===== src/rtl/cpu_pkg.sv =====
// cpu_pkg: shared ALU opcode enum and datapath width for the ALU and MEM/WB stage
package cpu_pkg;

    localparam int DATA_W = 8;

    typedef enum logic [2:0] {
        OP_ADD   = 3'b000,
        OP_ADDI  = 3'b001,
        OP_XOR   = 3'b010,
        OP_LOAD  = 3'b011,
        OP_STORE = 3'b100,
        OP_JUMP  = 3'b101,
        OP_CMP   = 3'b110,
        OP_SHF   = 3'b111
    } alu_op_e;

endpackage


===== src/rtl/mem_wb_stage.sv =====
// mem_wb_stage: register writeback, req/ack data-memory access, compare flag and jump redirect after the ALU
//   ex_*   : valid/ready instruction input from execute (op, result, zero, store data, rd)
//   dmem_* : request held until ack; rdata sampled on ack
//   wb_*   : one-cycle register-file write pulse
//   br_*   : one-cycle redirect pulse to fetch; cmp_flag is the live compare flag
module mem_wb_stage #(
    parameter int DATA_W     = cpu_pkg::DATA_W,
    parameter int REG_ADDR_W = 3,
    parameter int MEM_ADDR_W = 8
) (
    input  logic                  clk,
    input  logic                  reset,
    input  logic                  ex_valid,
    output logic                  ex_ready,
    input  logic [2:0]            ex_op,
    input  logic [DATA_W-1:0]     ex_result,
    input  logic                  ex_zero,
    input  logic [DATA_W-1:0]     ex_store_data,
    input  logic [REG_ADDR_W-1:0] ex_rd,
    output logic                  dmem_req,
    output logic                  dmem_we,
    output logic [MEM_ADDR_W-1:0] dmem_addr,
    output logic [DATA_W-1:0]     dmem_wdata,
    input  logic                  dmem_ack,
    input  logic [DATA_W-1:0]     dmem_rdata,
    output logic                  wb_we,
    output logic [REG_ADDR_W-1:0] wb_addr,
    output logic [DATA_W-1:0]     wb_data,
    output logic                  br_taken,
    output logic [DATA_W-1:0]     br_target,
    output logic                  cmp_flag
);
    import cpu_pkg::*;

    typedef enum logic [1:0] {IDLE, MEM, WB_LD} stage_e;

    stage_e                  state_q;
    logic [REG_ADDR_W-1:0]   rd_q;
    logic [DATA_W-1:0]       rdata_q;
    alu_op_e                 op;

    assign op       = alu_op_e'(ex_op);
    assign ex_ready = (state_q == IDLE);

    always_ff @(posedge clk or posedge reset) begin
        if (reset) begin
            state_q    <= IDLE;
            rd_q       <= '0;
            rdata_q    <= '0;
            cmp_flag   <= 1'b0;
            dmem_req   <= 1'b0;
            dmem_we    <= 1'b0;
            dmem_addr  <= '0;
            dmem_wdata <= '0;
            wb_we      <= 1'b0;
            wb_addr    <= '0;
            wb_data    <= '0;
            br_taken   <= 1'b0;
            br_target  <= '0;
        end else begin
            wb_we    <= 1'b0;
            br_taken <= 1'b0;
            case (state_q)
                IDLE: if (ex_valid) begin
                    case (op)
                        OP_ADD, OP_ADDI, OP_XOR, OP_SHF: begin
                            wb_we   <= 1'b1;
                            wb_addr <= ex_rd;
                            wb_data <= ex_result;
                        end
                        OP_CMP: cmp_flag <= ex_zero;
                        OP_JUMP: if (cmp_flag) begin
                            br_taken  <= 1'b1;
                            br_target <= ex_result;
                        end
                        default: begin
                            state_q    <= MEM;
                            rd_q       <= ex_rd;
                            dmem_req   <= 1'b1;
                            dmem_we    <= (op == OP_STORE);
                            dmem_addr  <= ex_result[MEM_ADDR_W-1:0];
                            dmem_wdata <= ex_store_data;
                        end
                    endcase
                end
                MEM: if (dmem_ack) begin
                    dmem_req <= 1'b0;
                    rdata_q  <= dmem_rdata;
                    state_q  <= dmem_we ? IDLE : WB_LD;
                end
                default: begin
                    wb_we   <= 1'b1;
                    wb_addr <= rd_q;
                    wb_data <= rdata_q;
                    state_q <= IDLE;
                end
            endcase
        end
    end

endmodule


===== config.mk =====
export PLATFORM = asap7
export DESIGN_NAME = mem_wb_stage
export DESIGN_NICKNAME = d
export VERILOG_FILES = /design/src/rtl/cpu_pkg.sv /design/src/rtl/mem_wb_stage.sv
export SDC_FILE = /design/constraint.sdc
export NUM_CORES = 1
export LEC_CHECK = 0
export ABC_CLOCK_PERIOD_IN_PS = 418
export BUFFER_PORTS_ARGS = -buffer_cell BUFx2_ASAP7_75t_R
export CAP_MARGIN = 20
export CORE_MARGIN = 1
export CORE_UTILIZATION = 54
export CORNER = WC
export DETAILED_ROUTE_END_ITERATION = 16
export PLACE_DENSITY = 0.9
export SETUP_SLACK_MARGIN = 10.0
export SLEW_MARGIN = 20
export SYNTH_ARGS = -nofsm -noshare
export SYNTH_HDL_FRONTEND = slang
export SYNTH_SLANG_ARGS = --single-unit

===== constraint.sdc =====
# times in ps, capacitances in fF
create_clock -name clk -period 418 [get_ports clk]
set_input_delay 62.7 -clock clk [delete_from_list [all_inputs] [get_ports clk]]
set_output_delay 62.7 -clock clk [all_outputs]
set_load 0.5 [all_outputs]

==> flow_summary.ini, run 1 <==
[outcome]
status = completed

[clock_tree]
cts_made_buffers = 5
cts_tree = done
clk_path_buf_depth = 2
cts_setup_buffers = 0
cts.sinks = 53
cts_root_buffer = BUFx2
postCtsResizedCells = 0
postCtsHoldBufs = 19
clk_latency_ps = 85
cts-htree-levels = 2
path_clk_slew_ps = 69

[sta]
fin_skew_ps = 8.714
finalSetupTns_ps = 0
setup_viol = 0
finalCriticalPeriod_ps = 393.9
max-slew-margin-rel_pct = 42.96
max_freq_mhz = 2539
hold_viol = 0
max_slew.worst_pin.slew_ps = 182.5
drv_slew = 0
rsz0062_at_grt = false
fin_crit_sh_pct = 94.23
timing.hold.ws_ps = 5.041

[synth]
yosysWarnings = 1
syn_area_um2 = 37.44
yosys.area.top_type = DFFASRHQNx1
synth_top_area_share_pct = 53.66
synth_seq_area_share_pct = 53.66
synth_ff_type = DFFASRHQNx1
async_flop_share_pct = 100.0
synth_xor_area_share_pct = 0.4673
synth_comb_area_leader = compound AO/OA/AOI/OAI gates
netlist_top_cells_area = DFFASRHQNx1 (54%), AOI211x1 (8.9%), INVx1 (6.4%)
synthAdderAreaFrac_pct = 0
postSynthAreaPerCell_um2 = 0.1607
synth_compound_area_share_pct = 25.62
synthDistinctLibCells = 28
syn_inst = 233
synth_seq_cells = 53
synthSimpleGateAreaFrac_pct = 9.151

[worst_setup_path]
crit_chain = NAND3x2, BUFx5, NOR2x1, AO222x2
cp.required_ps = 502
start_kind = register
arrival_ps = 478
path_max_fanout = 26
cpPeakStageDelay_ps = 141
cpMaxStageDelayCell = DFFASRHQNx1
end_kind = register
crit_type = reg -> reg

[global_routing]
grt_max_degree = 54
grt_pass1_wl_mm = 1.177
grt_usage_pct = 8.433
grt_util_m3_pct = 16.72
grt-busiest-layer = M2
grt_overflow = 0
grt_util_m2_pct = 18.37
grtUsagem4_pct = 3.443
grt_pass1_vias = 2524

[finish]
stdcell_count = 450
nets = 424
final_core_util_pct = 73.53
area_growth_pct = 31.43
drive_above_1_share_pct = 42.31
antenna_cells = 0

[routing]
ant_nets = 0
drt_iter0_markers = 29
remaining_drc_errors = 0
via_per_inst = 5.924
first_pass_iters = 5
num_vias = 2666
routed_wl_um = 726
wire_per_inst_um = 1.613

[floorplan]
initial_core_util_pct = 55.95
core_um2 = 66.92
die_h_um = 10.33
die_width_um = 10.33
io_pins = 76
dieArea_um2 = 106.6
rows = 30

[place]
dpl.cell_count = 414
dp_hpwl_um = 557.7
portBuffers = 75
place_congestion = 0.5445

[worst_hold_path]
hp-class = in -> reg

[job]
max-cap-violations = 0

[power_and_ir_drop]
power_frac_comb_pct = 32.2
ir_drop_v = 0.001756
p_total_mw = 0.3548
p_sw_share_pct = 29.27
power_density_nw_per_um2 = 7210
pwr-share-clk_pct = 18.3
p_sw_mw = 0.1038
p_leak_nw = 424.6
intPower_mw = 0.2505
pwr-share-seq_pct = 49.5
## layout make-up
class | instances | area (um2)
Fill cell | 352 | 17.71
Tie cell | 53 | 2.318
Clock buffer | 8 | 0.9185
Inverter | 57 | 2.654
Tap cell | 60 | 1.750
Timing Repair Buffer | 112 | 8.281
Sequential cell | 53 | 20.09
Multi-Input combinational cell | 107 | 13.19
## metrics by stage
stage               setup slack [ps]  instance area (um2)
floorplan                      64.57                39.72
global placement               40.55                46.25
detailed placement             32.95                46.25
CTS                            23.66                48.55
global route                   10.92                49.21
finish                         24.13                49.21
## worst max-delay path: cells and delay by family (launching register included)
family	cells	cell delay [ps]
compound gates	1	78
buf+inv	1	70
flops	1	141
simple gates	2	102
## cell families after synthesis
group / count (synthesis)
AND/OR/NAND/NOR: 35
AO/OA/AOI/OAI: 71
other: 1
buffers and inverters: 72
XOR/XNOR: 1
flip-flops: 53
## cells in the final DEF, fill, tap and decap left out, drive strengths merged, types with 2 or more instances in the layout
master | synthesis | routed
BUF | 15 | 120
OR4 | 2 | 2
INV | 57 | 57
OA21 | 18 | 18
AO222 | 9 | 9
AOI21 | 20 | 20
NAND2 | 14 | 14
OR2 | 9 | 9
TIEHI | 1 | 53
NOR2 | 2 | 2
OR3 | 5 | 5
AOI211 | 19 | 19
AO21 | 2 | 2
DFFASRHQN | 53 | 53
OA211 | 2 | 2
## cell usage after synthesis (all sizes together), types with 2 or more instances
library cell and count:
NAND2 14, OR4 2, AOI211 19, DFFASRHQN 53, NOR2 2, BUF 15
OR2 9, INV 57, OA21 18, AO222 9, AO21 2, OA211 2
AOI21 20, OR3 5
## state kept, by name (all words and copies together), names as in the netlist, 2 cells and up
name	count
wb_addr	3
dmem_wdata	8
br_target	8
dmem_addr	8
rd_q	3
state_q	2
wb_data	8
rdata_q	8
## layer usage
layer  share of wire [%]  vias to the layer above  wire [um]
M1                     -                     1013          -
M2                    35                     1427        253
M3                    50                      187        360
M4                    11                       39         79
M5                   4.4                        0         32
M6                     0                        0          0
M7                     0                        -          0
## path summary, 6_finish.rpt
path / cells past startpoint / endpoint / slack (ps) / startpoint
worst max register to register: 4 / wb_data[1] / 24 / state_q[0]
min in group asynchronous: 3 / br_target[3] / 16 / reset
worst max-delay path: 4 / wb_data[1] / 24 / state_q[0]
worst min register to register: 1 / dmem_we / 80 / dmem_we
worst min-delay path: 3 / dmem_addr[5] / 5 / ex_result[5]
max in group asynchronous: 3 / dmem_wdata[1] / 334 / reset
## power by group through the flow
stage	sequential, mW	combinational, mW	clock [mW]
after floorplan	0.176	0.0753	0
after global placement	0.178	0.110	0
after detailed placement	0.179	0.112	0
after CTS	0.175	0.114	0.0654
after global routing	0.178	0.122	0.0691
final	0.175	0.114	0.0650
Power figures use the tool's default switching activity.
==> run 2: changes to the inputs <==
- PLACE_DENSITY: 0.9 -> 0.92
==> flow_summary.ini, run 2 (synthesis results as in run 1) <==
[outcome]
status = completed

[worst_setup_path]
arrival_ps = 482
end_kind = register
cpPeakStageDelay_ps = 143
reg2reg_to = wb_data[1]
reg2reg_depth = 4
start_kind = register
cp_num_buf_inv = 1
critical_path.top_delay_family = flip-flops
r2r_start = state_q[0]
cp.required_ps = 505
rrSetupSlack_ps = 23
cpMaxStageDelayCell = DFFASRHQNx1
crit_type = reg -> reg
path_max_fanout = 26
cp_num_cells = 4
crit_chain = NAND3x2, BUFx5, NOR2x1, AO222x2

[worst_hold_path]
hold_path_depth = 3
hp-class = in -> reg
hold_end = dmem_addr[5]
holdCritStartpoint = ex_result[5]

[floorplan]
die_width_um = 10.33
core_um2 = 66.92
io_pins = 76
rows = 30
dieArea_um2 = 106.6
initial_core_util_pct = 55.95
die_h_um = 10.33

[place]
portBuffers = 75
dpl_worst_slack_ps = 34.77
dp_hpwl_um = 595.3
place_congestion = 0.5494
dpl.cell_count = 415
post_dp_cell_area_um2 = 46.32

[sta]
max_slew.worst_pin.slew_ps = 136.1
rsz0062_at_grt = false
hold_viol = 0
setup_ws_ps = 23.07
fin_crit_sh_pct = 94.48
max-slew-margin-rel_pct = 57.48
fin_skew_ps = 9.497
setup_viol = 0
drv_slew = 0
max_freq_mhz = 2532
finalSetupTns_ps = 0
finalCriticalPeriod_ps = 394.9

[global_routing]
grt_pass1_wl_mm = 1.251
grt-busiest-layer = M3
grt_usage_pct = 9.011
grt_overflow = 0
grt_util_m3_pct = 18.73
grt_pass1_vias = 2691
grtUsagem4_pct = 3.855
grt_max_degree = 35
grt_util_m2_pct = 18.16

[power_and_ir_drop]
power_frac_comb_pct = 33.7
pwr-share-clk_pct = 14.9
p_total_mw = 0.3423
p_leak_nw = 418.7
power_density_nw_per_um2 = 6990
intPower_mw = 0.2342
p_sw_mw = 0.1077
p_sw_share_pct = 31.46
ir_drop_v = 0.001951
pwr-share-seq_pct = 51.4

[clock_tree]
cts-htree-levels = 2
cts_tree = done
postCtsResizedCells = 0
cts.sinks = 53
clk_path_buf_depth = 2
cts_root_buffer = BUFx2
cts_made_buffers = 5
path_clk_slew_ps = 73
clk_latency_ps = 88

[routing]
via_per_inst = 5.940
wire_per_inst_um = 1.678
routed_wl_um = 757
num_vias = 2679
first_pass_iters = 4
remaining_drc_errors = 0
ant_nets = 0
drt_iter0_markers = 52

[finish]
final_common_cell = BUFx2
final_area_um2 = 48.97
drive_above_1_share_pct = 42.46
stdcell_count = 451
area_growth_pct = 30.80
nets = 425
antenna_cells = 0
final_cell_mix = BUFx2 (115), INVx1 (54), DFFASRHQNx1 (53), TIEHIx1 (53), AOI21x1 (20)
n_fill_cell = 324

[job]
max-cap-violations = 0
-- run 2: cell types whose count changed in the layout (fill, tap and decap cells not counted), sizes merged --
| cell | previous run | this run |
|---|---|---|
| INV | 57 | 59 |
| BUF | 120 | 119 |
-- run 2: worst max-delay path by stage --
| stage | to | slack (ps) | start |
|---|---|---|---|
| final | wb_data[1] | 23 | state_q[0] |
| after floorplan | br_target[0] | 65 | state_q[0] |
| after CTS | wb_data[1] | 25 | state_q[0] |
| after global routing | wb_data[1] | 13 | state_q[0] |
| after detailed placement | wb_data[2] | 35 | state_q[0] |
| after global placement | wb_data[3] | 41 | state_q[0] |
-- run 2: worst reg2reg max path: cells and delay by family, from the launching register on --
family                 cells  stage delay [ps]
flip-flops                 1              143
buffers and inverters      1               70
AND/OR/NAND/NOR            2              104
AO/OA/AOI/OAI              1               78
-- run 2: power by group through the flow --
stage	combinational (mW)	clock, mW	sequential (mW)
floorplan	0.0753	0	0.176
global placement	0.110	0	0.178
detailed placement	0.112	0	0.179
CTS	0.116	0.0507	0.176
global route	0.123	0.0541	0.178
finish	0.115	0.0511	0.176
-- run 2: through the flow --
stage | util, % | hold slack, ps
after floorplan | - | 72.93
after global placement | 69.22 | 81.09
after detailed placement | 69.22 | 84.21
after CTS | 73.07 | 2.685
after global routing | 73.18 | 0.6435
final | 73.18 | 3.571
-- run 2: final cells by class --
class / instances / area (um2) / share of cell area, %
repair buffers: 113 / 8.354 / 17.06
clock buffers: 6 / 0.4374 / 0.8931
clock inverters: 2 / 0.1750 / 0.3572
tie cells: 53 / 2.318 / 4.734
well taps: 60 / 1.750 / 3.572
inverters: 57 / 2.654 / 5.418
multi-input cells: 107 / 13.19 / 26.94
flip-flops and latches: 53 / 20.09 / 41.02
-- run 2: repair_timing --
action	in CTS	in global routing
setup buffers	0	0
hold endpoints to repair	45	1
hold buffers	27	1
-- run 2: metal layers --
metal  part of all wire, %  wire (um)
M2                      32        244
M3                      51        384
M4                      12         92
M5                     4.6         35
M6                       0          0
M7                       0          0
==> run 3: changes to the inputs <==
- CELL_PAD_IN_SITES_DETAIL_PLACEMENT: default -> 0
- CELL_PAD_IN_SITES_GLOBAL_PLACEMENT: default -> 2
- CORE_UTILIZATION: 54 -> 36
==> flow_summary.ini, run 3 (synthesis results as in run 1) <==
[outcome]
status = completed

[power_and_ir_drop]
ir_drop_v = 0.002471
power_density_nw_per_um2 = 6971
p_total_mw = 0.3453
p_leak_nw = 422.5

[finish]
drive_above_1_share_pct = 42.71
antenna_cells = 0
n_fill_cell = 550
final_cell_mix = BUFx2 (114), INVx1 (54), DFFASRHQNx1 (53), TIEHIx1 (53), AOI21x1 (20)
final_common_cell = BUFx2
final_area_um2 = 49.54
area_growth_pct = 32.32
nets = 425

[worst_setup_path]
r2r_start = state_q[0]
path_max_fanout = 9
start_kind = register
setup.worst_path.start = state_q[0]
crit_type = reg -> reg
crit_chain = NAND3x2, OR5x2, INVx4, OA21x2
cpMaxStageDelayCell = DFFASRHQNx1
cp.required_ps = 480
end_kind = register
cpPeakStageDelay_ps = 132
arrival_ps = 452

[routing]
drt_iter0_markers = 67
first_pass_iters = 3
ant_nets = 0
wl_m2_um = 314
num_vias = 2670
remaining_drc_errors = 0
m3_length_um = 371
dr_wl_m4_um = 71
routed_wl_um = 786
via_per_inst = 5.742
wire_per_inst_um = 1.690

[sta]
finalSetupTns_ps = 0
max-slew-margin-rel_pct = 45.78
setup_viol = 0
finalCriticalPeriod_ps = 389.8
fin_skew_ps = 8.154
drv_slew = 0
max_freq_mhz = 2565
hold_viol = 0
rsz0062_at_grt = false
max_slew.worst_pin.slew_ps = 173.5
fin_crit_sh_pct = 93.26

[clock_tree]
clk_latency_ps = 86
cts_root_buffer = BUFx2
clk_path_buf_depth = 2
cts.sinks = 53
cts_made_buffers = 5
cts-htree-levels = 2
path_clk_slew_ps = 73
cts_tree = done

[global_routing]
grt_pass1_vias = 2615
grt_overflow = 0
grt_usage_pct = 6.541
grt_max_degree = 31
grt_pass1_wl_mm = 1.262

[floorplan]
initial_core_util_pct = 36.92
die_h_um = 12.20
io_pins = 76
die_width_um = 12.20
rows = 37
core_um2 = 101.4
dieArea_um2 = 148.8

[place]
portBuffers = 75
dp_hpwl_um = 601.2
place_congestion = 0.5130
post_dp_cell_area_um2 = 46.64

[worst_hold_path]
hp-class = in -> async

[job]
max-cap-violations = 0
[run 3: cell types whose count changed in the layout (fill, tap and decap cells not counted)]
| cell | change |
|---|---|
| BUFx5 | -2 |
| INVx4 | +1 |
| BUFx2 | -1 |
| BUFx6f | +2 |
| INVx5 | -1 |
| OR5x1 | -1 |
| BUFx8 | +1 |
| OR5x2 | +1 |
[run 3: worst paths after layout]
check	to	slack, ps	cells after the start
max reg2reg	br_target[6]	28	4
min in group clk	dmem_we	9	3
max	br_target[6]	28	4
min reg2reg	dmem_we	80	1
max in group asynchronous	wb_data[7]	282	3
min	br_target[2]	3	2
[run 3: per-stage QoR]
| step | hold slack [ps] | util, % | cells | worst slack [ps] |
|---|---|---|---|---|
| floorplan | 72.93 | - | 285 | 64.57 |
| global placement | 82.02 | 45.99 | 427 | 30.54 |
| detailed placement | 82.97 | 45.99 | 427 | 23.63 |
| CTS | 0.5050 | 48.48 | 460 | 12.72 |
| global route | 0.1014 | 48.85 | 465 | 18.98 |
| finish | 3.207 | 48.85 | 465 | 28.16 |
[run 3: power breakdown]
group          internal [mW]  total, mW  switching, mW
combinational         0.0646      0.115         0.0504
sequential             0.156      0.175         0.0187
clock                 0.0180     0.0553         0.0373
[run 3: layer usage]
layer | track usage [%] | share of wire [%] | up-vias
M5 | 1.769 | 3.7 | 0
M3 | 12.81 | 47 | 142
M4 | 2.807 | 9.0 | 33
M6 | 0 | 0 | 0
M1 | - | - | 1015
M2 | 14.77 | 40 | 1480
M7 | 0 | 0 | -
[run 3: what timing repair did]
| action | CTS | global route |
|---|---|---|
| setup buffers | 0 | 1 |
| hold endpoints to repair | 25 | 4 |
| gates resized for setup | 0 | 1 |
| endpoints found under the setup margin | 0 | 8 |
| hold buffers | 25 | 4 |
[run 3: cell type report]
class / count / area, um2 / area share (%)
sequential: 53 / 20.09 / 40.55
multi-input combinational: 107 / 13.21 / 26.66
timing repair buffer: 113 / 8.413 / 16.98
inverter: 57 / 2.654 / 5.356
tie: 53 / 2.318 / 4.679
tap: 74 / 2.158 / 4.356
clock buffer: 6 / 0.5395 / 1.089
clock inverter: 2 / 0.1604 / 0.3237
[run 3: worst max-delay path: cells and delay by family, from the launching register on]
kind	cells	cell delay (ps)
flops	1	132
compound gates	1	37
simple gates	2	161
buf+inv	1	33
